===== config.mk =====
export PLATFORM = ihp-sg13g2
export DESIGN_NAME = shared_sbox_layer
export DESIGN_NICKNAME = d
export VERILOG_FILES = /design/src/rtl/ublock_ti_pkg.sv /design/src/rtl/shared_sbox_nibble.sv /design/src/rtl/shared_sbox_layer.sv
export SDC_FILE = /design/constraint.sdc
export NUM_CORES = 2
export LEC_CHECK = 0
export BUFFER_PORTS_ARGS = -buffer_cell sg13g2_buf_1
export CELL_PAD_IN_SITES_DETAIL_PLACEMENT = 0
export CELL_PAD_IN_SITES_GLOBAL_PLACEMENT = 1
export CORE_ASPECT_RATIO = 2
export CORE_MARGIN = 24
export CORE_UTILIZATION = 51
export DETAILED_ROUTE_END_ITERATION = 7
export PLACE_DENSITY_LB_ADDON = 0.1
export SLEW_MARGIN = 0
export SYNTH_ARGS = -nofsm -noshare
export SYNTH_HDL_FRONTEND = slang
export SYNTH_SLANG_ARGS = --single-unit

===== constraint.sdc =====
create_clock -name clk -period 2.3 [get_ports clk]
set_clock_uncertainty 0.05 [all_clocks]
set_input_delay 0 -clock clk [delete_from_list [all_inputs] [get_ports clk]]
set_output_delay 0 -clock clk [all_outputs]
set_load 0.1 [all_outputs]

===== src/rtl/ublock_ti_pkg.sv =====
// Shared constants, share-pair payload type and the F/G decomposition tables for the TI S-box layer.
package ublock_ti_pkg;

  localparam int unsigned SBOX_W   = 4;
  localparam int unsigned N_SHARES = 2;
  localparam int unsigned GUARD_W  = 4;
  localparam int unsigned N_MONO   = 1 << SBOX_W;

  // One nibble in two shares
  typedef struct packed {
    logic [SBOX_W-1:0] s1;
    logic [SBOX_W-1:0] s0;
  } nib_shares_t;

  // Per-output-bit ANF coefficient vectors (bit m set -> monomial with variable mask m present)
  typedef logic [SBOX_W-1:0][N_MONO-1:0] anf_t;

  // uBlock S-box truth table, entry x at index x
  localparam logic [N_MONO-1:0][SBOX_W-1:0] SBOX_LUT = {
    4'h5, 4'h2, 4'h3, 4'h0, 4'h6, 4'h1, 4'hE, 4'hF,
    4'h8, 4'hD, 4'hA, 4'hB, 4'hC, 4'h9, 4'h4, 4'h7
  };

  // Unshared reference S-box
  function automatic logic [SBOX_W-1:0] sbox_ref(input logic [SBOX_W-1:0] x);
    return SBOX_LUT[x];
  endfunction

  // Quadratic Toffoli-style first stage; it is an involution, so S = G o F with G = S o F
  function automatic logic [SBOX_W-1:0] f_map(input logic [SBOX_W-1:0] x);
    return {x[3] ^ (x[2] & x[1]), x[2:0]};
  endfunction

  // Second stage completes the S-box
  function automatic logic [SBOX_W-1:0] g_map(input logic [SBOX_W-1:0] y);
    return SBOX_LUT[f_map(y)];
  endfunction

  // Moebius transform of a stage's truth table into its ANF
  function automatic anf_t anf_of(input logic stage_g);
    anf_t              c;
    logic [SBOX_W-1:0] v;
    c = '0;
    for (int m = 0; m < int'(N_MONO); m++) begin
      for (int s = 0; s < int'(N_MONO); s++) begin
        if ((s & ~m) == 0) begin
          v = stage_g ? g_map(SBOX_W'(s)) : f_map(SBOX_W'(s));
          for (int b = 0; b < int'(SBOX_W); b++) begin
            c[b][m] = c[b][m] ^ v[b];
          end
        end
      end
    end
    return c;
  endfunction

  localparam anf_t F_ANF = anf_of(1'b0);
  localparam anf_t G_ANF = anf_of(1'b1);

  // Evaluate an ANF on a 2-share input: every monomial is expanded into its
  // share-product terms; the all-share1 term goes to share 1, all others to share 0.
  // The unmasked value is never formed.
  function automatic nib_shares_t shared_eval(input anf_t             anf,
                                              input logic [SBOX_W-1:0] x0,
                                              input logic [SBOX_W-1:0] x1);
    nib_shares_t r;
    logic        term;
    r = '0;
    for (int b = 0; b < int'(SBOX_W); b++) begin
      for (int m = 0; m < int'(N_MONO); m++) begin
        if (anf[b][m]) begin
          if (m == 0) begin
            r.s0[b] = ~r.s0[b];
          end else begin
            for (int s = 0; s < int'(N_MONO); s++) begin
              if ((s & ~m) == 0) begin
                term = 1'b1;
                for (int k = 0; k < int'(SBOX_W); k++) begin
                  if (m[k]) term = term & (s[k] ? x1[k] : x0[k]);
                end
                if (s == m) r.s1[b] = r.s1[b] ^ term;
                else        r.s0[b] = r.s0[b] ^ term;
              end
            end
          end
        end
      end
    end
    return r;
  endfunction

endpackage


===== src/rtl/shared_sbox_nibble.sv =====
// One 2-share F->G decomposed S-box: stage F registers re-masked F shares and
// the G guards, stage G registers re-masked G shares. en_i freezes every register.
module shared_sbox_nibble
  import ublock_ti_pkg::*;
(
  input  logic              clk,
  input  logic              rst_n,
  input  logic              en_i,
  input  logic [SBOX_W-1:0] a0_i,
  input  logic [SBOX_W-1:0] a1_i,
  input  logic [1:0]        gf_i,
  input  logic [1:0]        gg_i,
  output logic [SBOX_W-1:0] y0_o,
  output logic [SBOX_W-1:0] y1_o
);

  nib_shares_t       f_sh_c;
  nib_shares_t       g_sh_c;
  logic [SBOX_W-1:0] f0_d, f1_d, f0_q, f1_q;
  logic [1:0]        gg_d, gg_q;
  logic [SBOX_W-1:0] y0_d, y1_d, y0_q, y1_q;

  // Shared F on the input, then shared G on the stage-F registers; guards re-mask both shares equally
  always_comb begin
    f_sh_c = shared_eval(F_ANF, a0_i, a1_i);
    f0_d   = f_sh_c.s0 ^ {gf_i, gf_i};
    f1_d   = f_sh_c.s1 ^ {gf_i, gf_i};
    gg_d   = gg_i;
    g_sh_c = shared_eval(G_ANF, f0_q, f1_q);
    y0_d   = g_sh_c.s0 ^ {gg_q, gg_q};
    y1_d   = g_sh_c.s1 ^ {gg_q, gg_q};
  end

  // Pipeline registers, held while stalled
  always_ff @(posedge clk or negedge rst_n) begin
    if (!rst_n) begin
      f0_q <= '0;
      f1_q <= '0;
      gg_q <= '0;
      y0_q <= '0;
      y1_q <= '0;
    end else if (en_i) begin
      f0_q <= f0_d;
      f1_q <= f1_d;
      gg_q <= gg_d;
      y0_q <= y0_d;
      y1_q <= y1_d;
    end
  end

  assign y0_o = y0_q;
  assign y1_o = y1_q;

endmodule


===== src/rtl/shared_sbox_layer.sv =====
// Parallel layer of 2-share TI S-boxes with valid/ready handshake, whole-pipeline
// stall and selectable guard source (external or neighbour chain).
module shared_sbox_layer
  import ublock_ti_pkg::*;
#(
  parameter int unsigned NUM_SBOX   = 32,
  parameter int unsigned GUARD_MODE = 0
) (
  input  logic                       clk,
  input  logic                       rst_n,
  input  logic                       in_valid,
  output logic                       in_ready,
  input  logic [SBOX_W*NUM_SBOX-1:0] in_share0,
  input  logic [SBOX_W*NUM_SBOX-1:0] in_share1,
  input  logic [SBOX_W*NUM_SBOX-1:0] guards_ext,
  input  logic [GUARD_W-1:0]         guard_seed,
  output logic                       out_valid,
  input  logic                       out_ready,
  output logic [SBOX_W*NUM_SBOX-1:0] out_share0,
  output logic [SBOX_W*NUM_SBOX-1:0] out_share1
);

  logic v1_d, v1_q, v2_d, v2_q;
  logic stall_c;
  logic unused_guards;

  // Only one guard source is consumed per configuration
  assign unused_guards = ^{guards_ext, guard_seed};

  // Stall and valid-flag advance
  always_comb begin
    stall_c  = v2_q & ~out_ready;
    in_ready = ~stall_c;
    v1_d     = v1_q;
    v2_d     = v2_q;
    if (!stall_c) begin
      v1_d = in_valid;
      v2_d = v1_q;
    end
  end

  // Valid flags
  always_ff @(posedge clk or negedge rst_n) begin
    if (!rst_n) begin
      v1_q <= 1'b0;
      v2_q <= 1'b0;
    end else begin
      v1_q <= v1_d;
      v2_q <= v2_d;
    end
  end

  assign out_valid = v2_q;

  // Guard routing and S-box instances
  for (genvar i = 0; i < int'(NUM_SBOX); i++) begin : g_sbox
    logic [GUARD_W-1:0] guard_c;

    if (GUARD_MODE == 0) begin : g_ext
      assign guard_c = guards_ext[GUARD_W*i +: GUARD_W];
    end else if (i < int'(NUM_SBOX) - 1) begin : g_chain
      assign guard_c = in_share0[SBOX_W*(i+1) +: SBOX_W];
    end else begin : g_seed
      assign guard_c = guard_seed;
    end

    shared_sbox_nibble u_nibble (
      .clk   (clk),
      .rst_n (rst_n),
      .en_i  (~stall_c),
      .a0_i  (in_share0[SBOX_W*i +: SBOX_W]),
      .a1_i  (in_share1[SBOX_W*i +: SBOX_W]),
      .gf_i  (guard_c[3:2]),
      .gg_i  (guard_c[1:0]),
      .y0_o  (out_share0[SBOX_W*i +: SBOX_W]),
      .y1_o  (out_share1[SBOX_W*i +: SBOX_W])
    );
  end

endmodule


==> out/metrics.cfg <==
[logic_synthesis]
combinational_family_with_the_most_area_after_synthesis=XOR/XNOR gates
synthesis.nets=6026
synth_mux_area_frac=0.0426
post_synthesis_cell_area_um2=82200
synth_largest_type_area_fraction=0.344
post_synth_inst_count=5634
synth_top_cells_by_area=sg13g2_dfrbpq_1 34%, sg13g2_xnor2_1 15%, sg13g2_o21ai_1 7.4%, sg13g2_nand2_1 5.8%, sg13g2_xor2_1 4.7%
synthSimpleGateAreaFrac=0.155
post_synth_xor_area_fraction=0.195
synth_top_cell_by_area=sg13g2_dfrbpq_1
post_synth.cell_area_avg_um2=14.6
synth_seq_area_share=0.344
synthesis.yosys.warnings=1
synth_compound_gate_area_share=0.151
yosys_register_bits=578
synth.distinct_cells=37

[route]
drt.antenna.violating_nets=0
remaining_design_rule_violation_count=0
viasPerCell=5.96
wire_per_inst_um=28.3
dr_total_vias=40700
number_of_iterations_in_the_first_detailed_routing_pass=5
drt_wl_total_um=194000
drt_first_iter_violations=2608

[die]
fp.dieW_um=332
initial_utilization=0.515
die_h_um=616
core_area_um2=160000
rows=149
area_enclosed_by_the_die_boundary_um2=204000
boundary_pin_count=650
tap-cell-count=0

[clocking]
clkLatencyLatePin_ns=0.35
path_clk_slew_ns=0.02
cts_tree=done
post-cts-setup-buffers=0
ctsLongestPathBuffers=3
cts.sinks=578
cts_htree_levels=4
clock_tree_root_buffer_cell=sg13g2_buf_16
numCtsBuffers=90

[worst_hold_path]
min_delay_worst_endpoint=g_sbox[4].u_nibble.f0_q[3]
holdPathStages=4
worst_hold_path_type=in -> reg
worstHoldStart=guards_ext[19]

[placement]
placement.io_buffers=645
dpl.hpwl_um=152000
placed_area_um2=83200
routabilityCongestion=0.593
dp_worst_setup_slack_ns=0.599

[cells_and_area]
stdcell_area_um2=97200
final_core_util=0.608
drive_above_1_share=0.0284
nNetsFinal=7222
syn_to_final_growth_pct=18.1
antenna_cells=0

[outcome]
status=finished, violations left
violations=max-fanout violations

[global_routing]
global_route_wire_length_before_repair_um=293000
largest_net_degree_at_the_start_of_global_routing=17
groute.usage.overall=0.121
grt_antenna_before_repair=0
gr-total-overflow=0
grt_pass1_vias=40400

[timing]
unrepaired_setup_endpoints_after_global_routing=false
layout_min_cycle_time_ns=1.65
final-setup-viol-count=0
timing.final.ws_setup_ns=0.652
fanout_violations=1
slew-limit-headroom=0.798
post-route-period-util=0.717
tns_ns=0
final-max-slew-violation-count=0
worst_pin_slew_ns=0.507
hold_slack_ns=0.0653
fmax_mhz=607
report.final.hold_viol_count=0

[worst_setup_path]
start_kind=flop
crit-reg2reg-launch=out_valid
worst_ep_arrival_time_ns=1.81
critical_path_launch_point=out_valid
ff2ff_setup_slack_ns=0.65
crit_path_end_kind=flop
worst-r2r-cell-count=9
r2r_end=g_sbox[3].u_nibble.y1_o[0]
cp.required_ns=2.46
timing.critical_path.fanout_max=8
criticalPathCategory=reg -> reg

[pwr]
cellPowerDensity_nw_per_um2=516
p_leak_nw=4610
power.ir.vdd_worst_uv=38800

[run]
drv.max_cap_violation_count=0

-- cell usage after synthesis --
cell	instances
sg13g2_or4_1	1
sg13g2_nand2b_2	1
sg13g2_a21oi_2	2
sg13g2_nand3_1	83
sg13g2_xor2_1	269
sg13g2_nand2b_1	141
sg13g2_a22oi_1	153
sg13g2_nand2_1	659
sg13g2_xnor2_1	836
sg13g2_buf_16	7
sg13g2_dfrbpq_1	578
sg13g2_or3_2	1
sg13g2_inv_4	5
sg13g2_nand2_2	5
sg13g2_and4_1	3
sg13g2_nand3b_1	24
sg13g2_mux2_1	193
sg13g2_or2_1	21
sg13g2_nor3_1	78
sg13g2_buf_1	236
sg13g2_nor2b_2	4
sg13g2_and2_1	62
sg13g2_a21o_1	29
sg13g2_inv_1	101
sg13g2_nor2b_1	105
sg13g2_nor2_1	364
sg13g2_nand4_1	12
sg13g2_inv_2	51
sg13g2_nor4_1	12
sg13g2_a221oi_1	56
sg13g2_a21oi_1	381
sg13g2_or3_1	3
sg13g2_buf_8	78
sg13g2_o21ai_1	673
sg13g2_and3_1	5
sg13g2_buf_4	134
sg13g2_buf_2	268
-- report_power, final --
| group | internal (mW) | switching (mW) |
|---|---|---|
| logic | 6.76 | 14.5 |
| clock network | 6.18 | 3.23 |
| registers | 17.6 | 1.86 |
| total | 30.5 | 19.6 |
-- critical path, cell delays in order, from the launching register on --
cell             delay (ns)
sg13g2_dfrbpq_1        0.17
sg13g2_nor2b_1         0.14
sg13g2_buf_2           0.20
sg13g2_buf_4           0.19
sg13g2_buf_1           0.14
sg13g2_buf_1           0.16
sg13g2_buf_1           0.17
sg13g2_buf_1           0.18
sg13g2_nand2_1         0.08
sg13g2_o21ai_1         0.04
-- layout by cell type, fill, tap and decap left out, types with 2 or more instances in the layout --
cell                  count
sg13g2_buf_1           1215
sg13g2_xnor2_1          836
sg13g2_o21ai_1          673
sg13g2_nand2_1          659
sg13g2_dlygate4sd3_1    585
sg13g2_dfrbpq_1         578
sg13g2_a21oi_1          381
sg13g2_nor2_1           364
sg13g2_xor2_1           269
sg13g2_mux2_1           193
sg13g2_a22oi_1          153
sg13g2_nand2b_1         141
sg13g2_nor2b_1          105
sg13g2_inv_1            101
sg13g2_buf_16            99
sg13g2_nand3_1           83
sg13g2_nor3_1            78
sg13g2_and2_1            62
sg13g2_a221oi_1          56
sg13g2_inv_2             51
sg13g2_a21o_1            29
sg13g2_nand3b_1          24
sg13g2_or2_1             21
sg13g2_buf_2             18
sg13g2_nand4_1           12
sg13g2_nor4_1            12
sg13g2_nand2_2            5
sg13g2_and3_1             5
sg13g2_inv_4              5
sg13g2_buf_4              5
sg13g2_nor2b_2            4
sg13g2_or3_1              3
sg13g2_and4_1             3
sg13g2_buf_8              3
sg13g2_a21oi_2            2
-- flip-flops by register name (all words and copies together) (netlist names) --
name,count
g_sbox.u_nibble.y0_o,128
v1_q,1
out_valid,1
g_sbox.u_nibble.f1_q,128
g_sbox.u_nibble.gg_q,64
g_sbox.u_nibble.f0_q,128
g_sbox.u_nibble.y1_o,128
-- how the worst max path moves through the flow --
stage | endpoint | slack (ns) | depth (start not counted)
finish | g_sbox[3].u_nibble.y1_o[0] | 0.65 | 9
floorplan | g_sbox[18].u_nibble.y1_o[2] | 0.82 | 8
global placement | g_sbox[28].u_nibble.y0_o[1] | 0.59 | 8
detailed placement | g_sbox[28].u_nibble.y1_o[1] | 0.60 | 8
global route | g_sbox[28].u_nibble.y0_o[1] | 0.45 | 8
CTS | in_ready | 0.59 | 6
-- per-stage QoR --
stage	std cells	power [mW]
after floorplan	5634	36.3
final	6836	50.1
after global routing	6836	52.5
after CTS	6836	50.3
after global placement	6153	39.8
after detailed placement	6153	39.9
-- cell families (layout without fill, tap and decap cells) --
kind of cell    after synthesis  in the layout
compound gates             1294           1294
xor+xnor                   1105           1105
buf+inv                     880           2082
flops                       578            578
mux                         193            193
simple gates               1584           1584
-- layer usage --
metal | part of all wire | vias to the layer above | GRT usage | wire [um]
Metal5 | 0.00030 | - | 0 | 58
Metal4 | 0.032 | 10 | 0.00208 | 6130
Metal3 | 0.44 | 949 | 0.188 | 85300
Metal2 | 0.53 | 18500 | 0.307 | 102000
Metal1 | - | 21200 | - | -
-- timing repair --
| item | CTS | global route |
|---|---|---|
| resized for setup | 0 | 0 |
| hold buffers | 585 | 0 |
| endpoints found under the hold margin | 327 | 0 |
-- cell type report --
type / instances / area, um2
inverters: 157 / 974
repair buffers: 1827 / 18700
fillers: 8382 / 62600
multi-input cells: 4176 / 44700
clock buffers: 98 / 4450
flip-flops and latches: 578 / 28300
Note: power is estimated with default switching activity, not from simulation.
